==> config.mk <==
export PLATFORM = asap7
export DESIGN_NAME = rr_pipe_arbiter
export DESIGN_NICKNAME = d
export VERILOG_FILES = /design/src/rtl/rr_pipe_arbiter.sv
export SDC_FILE = /design/constraint.sdc
export NUM_CORES = 1
export LEC_CHECK = 0
export ABC_CLOCK_PERIOD_IN_PS = 430
export BUFFER_PORTS_ARGS = -buffer_cell BUFx4_ASAP7_75t_R
export CORE_AREA = 1.5 1.5 9.4 8.9
export CORNER = BC
export DETAILED_ROUTE_END_ITERATION = 8
export DIE_AREA = 0 0 10.9 10.4
export GPL_TIMING_DRIVEN = 0
export PLACE_DENSITY = 0.74
export SYNTH_ARGS = -nofsm -noshare
export SYNTH_HDL_FRONTEND = slang
export SYNTH_SLANG_ARGS = --single-unit
==> constraint.sdc <==
# times in ps, capacitances in fF
create_clock -name clk -period 430 [get_ports clk]
set_input_delay 43 -clock clk [delete_from_list [all_inputs] [get_ports clk]]
set_output_delay 43 -clock clk [all_outputs]
set_load 2 [all_outputs]
==> src/rtl/rr_pipe_arbiter.sv <==
// Round-robin N:1 arbiter feeding a single registered output stage.
// A requester is accepted when it holds the grant and the output slot is free or draining.
module rr_pipe_arbiter #(
  parameter int unsigned data_width = 8,
  parameter int unsigned num_req    = 4
) (
  input  logic                            clk,
  input  logic                            rst_n,
  input  logic [num_req-1:0]              in_valid,
  input  logic [num_req*data_width-1:0]   in_data,
  output logic [num_req-1:0]              in_ready,
  output logic                            out_valid,
  output logic [data_width-1:0]           out_data,
  output logic [$clog2(num_req)-1:0]      out_id,
  input  logic                            out_ready,
  output logic [15:0]                     xfer_count
);

  localparam int unsigned IdW = $clog2(num_req);

  logic                  out_valid_q, out_valid_d;
  logic [data_width-1:0] out_data_q, out_data_d;
  logic [IdW-1:0]        out_id_q, out_id_d;
  logic [IdW-1:0]        rr_ptr_q, rr_ptr_d;
  logic [15:0]           count_q, count_d;

  logic                  can_load;
  logic                  found;
  logic                  xfer;
  logic [IdW-1:0]        idx;
  logic [IdW-1:0]        grant_id;
  logic [num_req-1:0]    grant;
  logic [data_width-1:0] grant_word;

  assign can_load = ~out_valid_q | out_ready;

  // Scan requesters starting at rr_ptr, wrapping modulo num_req; first valid one wins.
  always_comb begin
    grant    = '0;
    grant_id = '0;
    found    = 1'b0;
    idx      = '0;
    for (int unsigned k = 0; k < num_req; k++) begin
      idx = IdW'((32'(rr_ptr_q) + k) % num_req);
      if (!found && in_valid[idx]) begin
        found       = 1'b1;
        grant[idx]  = 1'b1;
        grant_id    = idx;
      end
    end
  end

  always_comb begin
    grant_word = '0;
    for (int unsigned i = 0; i < num_req; i++) begin
      if (grant[i]) begin
        grant_word = in_data[i*data_width +: data_width];
      end
    end
  end

  assign in_ready = can_load ? grant : '0;
  assign xfer     = |in_ready;

  always_comb begin
    out_valid_d = out_valid_q;
    out_data_d  = out_data_q;
    out_id_d    = out_id_q;
    rr_ptr_d    = rr_ptr_q;
    count_d     = count_q;
    if (xfer) begin
      // A load also covers the simultaneous drain of the previous word.
      out_valid_d = 1'b1;
      out_data_d  = grant_word;
      out_id_d    = grant_id;
      rr_ptr_d    = (grant_id == IdW'(num_req - 1)) ? '0 : grant_id + 1'b1;
      count_d     = count_q + 16'd1;
    end else if (out_ready) begin
      out_valid_d = 1'b0;
    end
  end

  always_ff @(posedge clk) begin
    if (!rst_n) begin
      out_valid_q <= 1'b0;
      out_data_q  <= '0;
      out_id_q    <= '0;
      rr_ptr_q    <= '0;
      count_q     <= '0;
    end else begin
      out_valid_q <= out_valid_d;
      out_data_q  <= out_data_d;
      out_id_q    <= out_id_d;
      rr_ptr_q    <= rr_ptr_d;
      count_q     <= count_d;
    end
  end

  assign out_valid  = out_valid_q;
  assign out_data   = out_data_q;
  assign out_id     = out_id_q;
  assign xfer_count = count_q;

endmodule

==> results.yml, run 1 <==
final_layout:
  fill_cells: 333
  diodes: 0
  area_delta_synth_final_pct: 36.2
  fin_area_um2: 34.9
  drive_gt1_frac: 0.472
  final_core_util: 0.631
  nets: 320
hold_path:
  holdCritPathClass: "in2reg"
  min_path_cells: 3
clocking:
  numCtsBuffers: 5
  cts_hold_buf: 0
  numClockSinks: 29
  cts_setup_buffers: 0
  cts.clk_slew.worst_paths_ps: 22
  htreeDepth: 2
  ctsResizeCount: 0
  clock_latency_ps: 36
  cts_buffer_depth: 2
  tritoncts: "built"
  root_buffer: "BUFx2"
yosys:
  netlist.area_leader.share: 0.330
  yosys_most_used_dff: "DFFHQNx1"
  postSynth.asyncResetShare: 0
  netlist_area_um2: 25.6
  syn_area_per_cell_um2: 0.124
  synth_nets: 245
  synth_top_cells_by_area: "DFFHQNx1 33%, AO21x1 6.8%, INVx1 5.5%"
  synthCells: 206
  ys_seq_area_frac: 0.330
  ys_ff_latch: 29
  synth_warnings: 1
  yosysUniqueCellTypes: 31
  yosys.area.top_type: "DFFHQNx1"
timing:
  worstMarginPinSlew_ps: 48.2
  worst_hold_slack_ps: 24.1
  fin_skew_ps: 2.42
  setup_viol: 0
  fmax_mhz: 4280
  finalCritPeriodShare: 0.544
  slew_violations: 0
  rsz0062_at_grt: "no"
  finalSetupTns_ps: 0
  hold_viol_final: 0
  period_minus_slack_ps: 234
  maxSlewHeadroom: 0.850
  fin_ws_ps: 196
critical_path:
  critical_path_depth: 5
  critPathSlowestCell: "DFFHQNx1"
  critical-path-top-delay-family: "simple AND/OR/NAND/NOR gates"
  required_ps: 387
  end_kind: "primary output"
  crit_buf_inv: 2
  r2r_cells: 5
  crit_type: "reg2out"
  max_stage_delay_ps: 44
  critPathLaunchType: "register"
  path_max_fanout: 10
  arrival_ps: 191
  crit_chain: "INVx1, AO21x1, NAND2x1, AND3x1, BUFx4"
status:
  status: "complete, no violations"
placed_design:
  gp_congestion: 0.539
  pre_cts_ws_ps: 203
  post-dp-hpwl_um: 520
  port_buffers: 68
  place_area_um2: 34.1
drt:
  wl_m3_um: 273
  wl_m2_um: 261
  firstDrtPassIters: 4
  wire_per_inst_um: 1.97
  wl_m4_um: 68
  ant_nets: 0
  drt_wl_total_um: 657
  dr.first_iter.drc_count: 80
  via_per_inst: 6.75
  drc: 0
  vias: 2253
floorplanning:
  die_h_um: 10.4
  die_x_um: 10.9
  start_util: 0.463
  pin_count: 70
  placementRows: 26
  die_area_um2: 113
  core_area_um2: 55.3
global_route:
  grt_overflow_total: 0
  grt_pass1_vias: 2084
  grt_pass1_wl_um: 1030
  grtUsageTotal: 0.0699
  grt_max_degree: 11
power_and_ir_drop:
  power_density_nw_per_um2: 7950
  ir_drop_v: 0.00244
  p_leak_uw: 0.0221
flow_run:
  drv_cap: 0
==> path summary, 6_finish.rpt <==
| kind | slack, ps | from | endpoint |
|---|---|---|---|
| min reg2reg | 43 | out_data[7]$_SDFFE_PN0P_ | out_data[7]$_SDFFE_PN0P_ |
| min | 24 | in_data[7] | out_data[7]$_SDFFE_PN0P_ |
| max | 196 | rr_ptr_q[1]$_SDFFE_PN0P_ | in_ready[1] |
| max reg2reg | 235 | xfer_count[1]$_SDFFE_PN0P_ | xfer_count[9]$_SDFFE_PN0P_ |
==> where the power goes <==
| group | total [uW] | internal, uW | leakage (uW) | switching [uW] |
|---|---|---|---|---|
| logic | 85.5 | 49.3 | 0.0168 | 36.2 |
| clock network | 79.1 | 42.3 | 0.000620 | 36.8 |
| registers | 113 | 110 | 0.00471 | 3.70 |
| total | 278 | 201 | 0.0221 | 76.6 |
==> Yosys cell counts (4+ instances only) <==
cell      instances
AO221x1           9
NAND2x1           7
BUFx6f            4
XNOR2x2           6
AO32x1           10
OAI21x1           9
INVx1            32
AO21x1           20
BUFx2             5
OA211x2          11
NOR2x1            6
DFFHQNx1         29
AND2x2           13
OA21x2            5
OR3x1             5
AND3x1           12
==> through the flow <==
stage / instances / total power [uW]
floorplan: 206 / 172
global placement: 326 / 202
detailed placement: 326 / 203
CTS: 334 / 279
global route: 334 / 285
finish: 334 / 278
==> final cells by class <==
| class | instances | area, um^2 | share of cell area |
|---|---|---|---|
| inverters | 32 | 1.40 | 0.0401 |
| well taps | 52 | 1.52 | 0.0434 |
| multi-input cells | 134 | 14.6 | 0.417 |
| flip-flops and latches | 29 | 8.46 | 0.242 |
| plain buffers | 11 | 1.22 | 0.0351 |
| repair buffers | 68 | 6.94 | 0.199 |
| clock buffers | 8 | 0.831 | 0.0238 |
==> sequential cells by signal, indices dropped and copies added, names as in the netlist <==
name and flops:
xfer_count 16, out_data 8, out_id 2, rr_ptr_q 2
out_valid 1
==> cells in the final DEF, fill, tap and decap left out, types with 2 or more instances in the layout <==
cell	netlist	final
NOR2x1	6	6
NAND2x1	7	7
INVx1	32	32
XNOR2x2	6	6
AND2x2	13	13
AOI211x1	2	2
AO221x1	9	9
OA21x2	5	5
AND3x1	12	12
BUFx6f	4	4
BUFx4f	0	2
OR2x4	3	3
OR4x1	2	2
OAI21x1	9	9
OA211x2	11	11
AO32x1	10	10
OR5x1	3	3
AO21x1	20	20
OR3x1	5	5
BUFx2	5	10
DFFHQNx1	29	29
OR2x2	3	3
BUFx4	1	69
==> cell families (layout without fill, tap and decap cells) <==
kind of cell / Yosys count / after routing / synth area share
DFF: 29 / 29 / 0.330
xor gates and xnor gates: 6 / 6 / 0.0375
AOI/OAI and AO/OA: 71 / 71 / 0.323
and+or+nand+nor: 57 / 57 / 0.208
buffers and inverters: 43 / 119 / 0.102
==> per-layer routing <==
layer  vias to the layer above  part of all wire  global-route usage
M4                          52              0.10              0.0284
M2                        1155              0.40               0.158
M5                           0             0.081              0.0323
M1                         887                 -                   -
M6                           0                 0                   0
M7                           -                 0                   0
M3                         159              0.42               0.124
==> worst min-delay path, cell delays in order <==
cell      delay (ps)
BUFx4             16
OAI21x1            5
AOI221x1          10
Note: power is estimated with default switching activity, not from simulation.
==> run 2: changes to the inputs <==
==> config.mk (replaced) <==
export PLATFORM = asap7
export DESIGN_NAME = rr_pipe_arbiter
export DESIGN_NICKNAME = d
export VERILOG_FILES = /design/src/rtl/rr_pipe_arbiter.sv
export SDC_FILE = /design/constraint.sdc
export NUM_CORES = 1
export LEC_CHECK = 0
export ABC_AREA = 1
export ABC_CLOCK_PERIOD_IN_PS = 195
export BUFFER_PORTS_ARGS = -buffer_cell BUFx4_ASAP7_75t_R
export CORE_AREA = 1.5 1.5 11.5 10.7
export CORNER = BC
export DETAILED_ROUTE_END_ITERATION = 8
export DIE_AREA = 0 0 13 12.2
export GPL_TIMING_DRIVEN = 0
export PLACE_DENSITY = 0.73
export SYNTH_ARGS = -nofsm -noshare
export SYNTH_HDL_FRONTEND = slang
export SYNTH_SLANG_ARGS = --single-unit
==> constraint.sdc (replaced) <==
# times in ps, capacitances in fF
create_clock -name clk -period 195 [get_ports clk]
set_input_delay 19.5 -clock clk [delete_from_list [all_inputs] [get_ports clk]]
set_output_delay 19.5 -clock clk [all_outputs]
set_load 2 [all_outputs]
==> run 2 against run 1 <==
Compared with the run above: the flow now finishes with violations (setup timing); synthesized area is 61% higher; largest cell class unchanged; sequential power grew to 3.0 times the previous value; sequential share of layout area is 9.1 points lower; critical path depth is 12 higher; global-route usage hardly changed; clock skew is 0.35 ps higher; synthesized cell count is 73% higher; non-clock buffer count is 39 higher.
==> results.yml, run 2 <==
power_and_ir_drop:
  p_leak_uw: 0.0374
  power_density_nw_per_um2: 48100
  ir_drop_v: 0.0138
yosys:
  synth_warnings: 1
  ys_ff_latch: 29
  synthCells: 356
  yosys.area.top_type: "DFFHQNx1"
  ys_seq_area_frac: 0.205
  postSynth.asyncResetShare: 0
  yosysMostFrequentCell: "INVx1"
  netlist.area_leader.share: 0.205
  syn_area_per_cell_um2: 0.116
  synth_top_cells_by_area: "DFFHQNx1 21%, NAND3x1 13%, NOR2x1 12%"
  synth_common_cells: "60 x INVx1, 58 x NOR2x1, 45 x NAND2x1, 39 x AOI21x1"
  netlist_area_um2: 41.2
  yosysUniqueCellTypes: 26
  synth_nets: 395
  yosys_most_used_dff: "DFFHQNx1"
timing:
  finalCritPeriodShare: 1.46
  maxSlewHeadroom: 0.778
  rsz0062_at_grt: "yes"
  worstMarginPinSlew_ps: 71.0
  fin_ws_ps: -89.2
  hold_viol_final: 0
  period_minus_slack_ps: 284
  fin_skew_ps: 2.77
  fmax_mhz: 3520
  setup_viol: 33
  worst_hold_slack_ps: 9.57
  finalSetupTns_ps: -2763
  slew_violations: 0
placed_design:
  post-dp-hpwl_um: 671
  gp_congestion: 0.527
  port_buffers: 68
global_route:
  grtUsageTotal: 0.0696
  grt_max_degree: 11
  grt_overflow_total: 0
  grt_pass1_wl_um: 1450
  grt_pass1_vias: 3201
drt:
  wl_m3_um: 431
  via_per_inst: 5.83
  top_layer_used: "M5"
  dr.first_iter.drc_count: 20
  vias: 3120
  firstDrtPassIters: 2
  ant_nets: 0
  wire_per_inst_um: 1.62
  drc: 0
  wl_m2_um: 329
  drt_wl_total_um: 865
  wl_m4_um: 55
final_layout:
  final_core_util: 0.633
  final_common_cell: "BUFx4"
  drive_gt1_frac: 0.369
  largest_reg_flops: 16
  nets: 507
  final_cell_mix: "64 x BUFx4, 59 x INVx1, 56 x NOR2x1"
  diodes: 0
  fill_cells: 482
  area_delta_synth_final_pct: 35.9
floorplanning:
  die_x_um: 13
  core_area_um2: 88.5
  start_util: 0.466
  die_area_um2: 159
  die_h_um: 12.2
  pin_count: 70
  placementRows: 33
critical_path:
  crit_chain: "BUFx6f, BUFx12f, NAND2x1, AOI21x1, NOR2x2, BUFx3, NAND2x1, OAI21x1, NOR2x2, NAND2x2, NAND2x2, BUFx6f, NAND2x2, BUFx6f, BUFx12f, NAND2x1, AOI21x1"
  required_ps: 221
  crit_type: "reg2reg"
  end_kind: "register"
  critPathLaunchType: "register"
  path_max_fanout: 7
  critical-path-top-delay-family: "buffers and inverters"
  critPathSlowestCell: "DFFHQNx1"
  max_stage_delay_ps: 40
  crit_buf_inv: 6
  arrival_ps: 311
clocking:
  cts_buffer_depth: 2
  numCtsBuffers: 5
  cts.clk_slew.worst_paths_ps: 21
  numClockSinks: 29
  htreeDepth: 2
  root_buffer: "BUFx2"
  clock_latency_ps: 37
  tritoncts: "built"
status:
  violations: "setup timing"
  status: "finished, violations left"
hold_path:
  holdCritPathClass: "in2reg"
flow_run:
  drv_cap: 0
## run 2: power by group
| group | total [uW] | switching (uW) | internal [uW] | leakage, uW |
|---|---|---|---|---|
| combinational | 2230 | 1250 | 981 | 0.0323 |
| clock | 131 | 77.3 | 53.9 | 0.000348 |
| sequential | 336 | 19.1 | 317 | 0.00471 |
## run 2: cell families after synthesis
family,count (synthesis),synth area share
buffers and inverters,77,0.105
AOI/OAI and AO/OA,75,0.211
xor gates and xnor gates,16,0.0626
DFF,29,0.205
and+or+nand+nor,159,0.417
## run 2: metrics by stage
| step | cells | total power [uW] | setup WS (ps) | cell area [um^2] |
|---|---|---|---|---|
| finish | 535 | 2690 | -89.2 | 56.0 |
| global route | 535 | 2800 | -98.6 | 56.0 |
| CTS | 533 | 2690 | -87.5 | 55.8 |
| detailed placement | 490 | 2080 | -120 | 50.4 |
| global placement | 490 | 2070 | -116 | 50.4 |
| floorplan | 356 | 1820 | -93.9 | 41.5 |
## run 2: what timing repair did
item	4_1_cts	5_1_grt
resized for setup	40	1
hold buffers	1	0
hold endpoints to repair	2	0
endpoints found under the setup margin	33	33
setup buffers	32	2
pin swaps	21	4
cloned	2	0
## run 2: area by class of cell
class                      count  area (um^2)  area share
buffer                        13         1.94      0.0346
clock buffer                   8        0.583      0.0104
inverter                      64         2.99      0.0533
multi-input combinational    250         29.0       0.518
sequential                    29         8.46       0.151
tap                           66         1.92      0.0343
timing repair buffer         105         11.1       0.198
## run 2: final timing paths
kind	startpoint	end	cells after the start	slack [ps]
hold / removal	rst_n	out_data[0]$_SDFFE_PN0P_	4	10
setup reg to reg	rr_ptr_q[0]$_SDFFE_PN0P_	xfer_count[14]$_SDFFE_PN0P_	17	-89
setup / recovery	rr_ptr_q[0]$_SDFFE_PN0P_	xfer_count[14]$_SDFFE_PN0P_	17	-89
hold reg to reg	out_data[5]$_SDFFE_PN0P_	out_data[5]$_SDFFE_PN0P_	3	47
## run 2: layer usage
layer | vias up | track usage
M2 | 1619 | 0.147
M5 | 0 | 0.0260
M4 | 48 | 0.0182
M1 | 1330 | -
M7 | - | 0
M3 | 123 | 0.145
M6 | 0 | 0
## run 2: tightest hold or removal path: stages
cell and delay (ps):
BUFx2 11, BUFx2 16, OAI21x1 6, NOR2x1 7
==> run 3: changes to the inputs <==
--- a/config.mk
+++ b/config.mk
@@ -13,6 +13,8 @@
 export DETAILED_ROUTE_END_ITERATION = 8
 export DIE_AREA = 0 0 13 12.2
 export GPL_TIMING_DRIVEN = 0
+export HOLD_SLACK_MARGIN = 12.0
+export MAX_ROUTING_LAYER = M5
 export PLACE_DENSITY = 0.73
 export SYNTH_ARGS = -nofsm -noshare
 export SYNTH_HDL_FRONTEND = slang
==> run 3 against run 2 <==
Compared with the run above: the run still ends with setup timing unresolved; wire length is the same; clock skew is 0.28 ps lower; final area grew 0.31%; maximum frequency decreased by 0.14%; register-to-register slack about the same; via count is 0.48% lower; clock-buffer cell count unchanged; hold slack improved by 3.7 ps; die area unchanged; highest routed layer unchanged.
==> results.yml, run 3 (synthesis gave the netlist of run 2 again) <==
status:
  violations: "setup timing"
  status: "finished, violations left"
clocking:
  numCtsBuffers: 5
  tritoncts: "built"
  numClockSinks: 29
  htreeDepth: 2
  cts.clk_slew.worst_paths_ps: 20
  cts_buffer_depth: 2
  root_buffer: "BUFx2"
  clock_latency_ps: 36
floorplanning:
  placementRows: 33
  core_area_um2: 88.5
  die_h_um: 12.2
  start_util: 0.466
  pin_count: 70
  die_area_um2: 159
  die_x_um: 13
final_layout:
  diodes: 0
  final_common_cell: "BUFx4"
  drive_gt1_frac: 0.372
  final_cell_mix: "64 x BUFx4, 59 x INVx1, 56 x NOR2x1"
  stdcell_count: 536
  area_delta_synth_final_pct: 36.3
  largest_reg_flops: 16
  nets: 508
drt:
  wl_m2_um: 332
  wl_m3_um: 425
  top_layer_used: "M5"
  firstDrtPassIters: 2
  drc: 0
  drt_wl_total_um: 865
  via_per_inst: 5.79
  wire_per_inst_um: 1.61
  vias: 3105
  ant_nets: 0
  wl_m4_um: 52
  dr.first_iter.drc_count: 15
power_and_ir_drop:
  seq_power_share: 0.124
  clkPwrFrac: 0.049
  pwr-share-comb: 0.827
  intPower_uw: 1360
  p_switching_uw: 1340
  swShare: 0.497
  p_leak_uw: 0.0375
  ir_drop_v: 0.0138
  power_density_nw_per_um2: 48100
  totalPowerFinal_uw: 2700
timing:
  fin_skew_ps: 2.49
  finalCritPeriodShare: 1.46
  rsz0062_at_grt: "yes"
  fin_ws_ps: -89.6
  period_minus_slack_ps: 285
  setup_viol: 33
  fmax_mhz: 3510
  maxSlewHeadroom: 0.780
  slew_violations: 0
  hold_viol_final: 0
  worstMarginPinSlew_ps: 70.5
global_route:
  grtUsageTotal: 0.0908
  grt_overflow_total: 0
  grt_pass1_vias: 3228
  grt_max_degree: 11
  grt_pass1_wl_um: 1450
hold_path:
  holdCritPathClass: "in2reg"
  worstHoldStart: "in_data[19]"
critical_path:
  r2r_cells: 17
  crit_start: "rr_ptr_q[0]$_SDFFE_PN0P_"
  ff2ff_setup_slack_ps: -90
  end_kind: "register"
  path_max_fanout: 7
  worstReg2RegEnd: "xfer_count[14]$_SDFFE_PN0P_"
  arrival_ps: 311
  critPathLaunchType: "register"
  required_ps: 221
  crit_type: "reg2reg"
  endpoint: "xfer_count[14]$_SDFFE_PN0P_"
  rr_startpoint: "rr_ptr_q[0]$_SDFFE_PN0P_"
placed_design:
  gp_congestion: 0.548
  dpl.cell_count: 490
  port_buffers: 68
  post-dp-hpwl_um: 671
flow_run:
  drv_cap: 0
## run 3: worst max-delay path, stage by stage, from the launching register on
cell and delay [ps]:
DFFHQNx1 40, BUFx6f 18, BUFx12f 15, NAND2x1 10, AOI21x1 14, NOR2x2 16
BUFx3 16, NAND2x1 9, OAI21x1 14, NOR2x2 13, NAND2x2 13, NAND2x2 11
BUFx6f 17, NAND2x2 9, BUFx6f 17, BUFx12f 14, NAND2x1 7, AOI21x1 9
## run 3: how the worst min path moves through the flow
stage / to / slack [ps] / cells past startpoint
finish: out_data[3]$_SDFFE_PN0P_ / 13 / 5
global route: out_data[3]$_SDFFE_PN0P_ / 14 / 5
global placement: out_data[0]$_SDFFE_PN0P_ / 38 / 3
detailed placement: out_data[0]$_SDFFE_PN0P_ / 38 / 3
floorplan: out_data[3]$_SDFFE_PN0P_ / 34 / 4
CTS: out_data[3]$_SDFFE_PN0P_ / 13 / 5
## run 3: metal layers
| layer | vias to the layer above | track usage |
|---|---|---|
| M1 | 1332 | - |
| M2 | 1596 | 0.151 |
| M3 | 129 | 0.143 |
| M4 | 48 | 0.0152 |
| M5 | 0 | 0.0298 |
| M6 | 0 | - |
| M7 | - | - |
## run 3: power groups by stage
stage | registers [uW] | logic, uW | clock network (uW)
floorplan | 344 | 1470 | 0
global placement | 345 | 1730 | 0
detailed placement | 345 | 1730 | 0
CTS | 336 | 2220 | 133
global route | 338 | 2330 | 140
finish | 336 | 2240 | 132
## run 3: per-stage QoR
| stage | TNS, ps | utilization | cell area (um^2) | hold slack [ps] | worst slack (ps) |
|---|---|---|---|---|---|
| after floorplan | -2790 | - | 41.5 | 34.3 | -93.9 |
| after global placement | -3565 | 0.569 | 50.4 | 38.2 | -116 |
| after detailed placement | -3636 | 0.569 | 50.4 | 38.1 | -120 |
| after CTS | -2661 | 0.632 | 56.0 | 12.6 | -87.6 |
| after global routing | -3075 | 0.635 | 56.2 | 13.6 | -99.1 |
| final | -2765 | 0.635 | 56.2 | 13.3 | -89.6 |
## run 3: cell type report
cell class | instances | area, um^2
flip-flops and latches | 29 | 8.46
fillers | 480 | 32.3
clock buffers | 8 | 0.583
well taps | 66 | 1.92
multi-input cells | 250 | 29.1
inverters | 64 | 2.99
repair buffers | 106 | 11.2
plain buffers | 13 | 1.94
## run 3: what timing repair did
action                                 4_1_cts  5_1_grt
setup buffers                               32        1
resized for setup                           40        4
pin swaps                                   21        4
endpoints found under the hold margin        3        0
setup endpoints to repair                   33       33
gates cloned                                 2        0
hold buffers                                 3        0
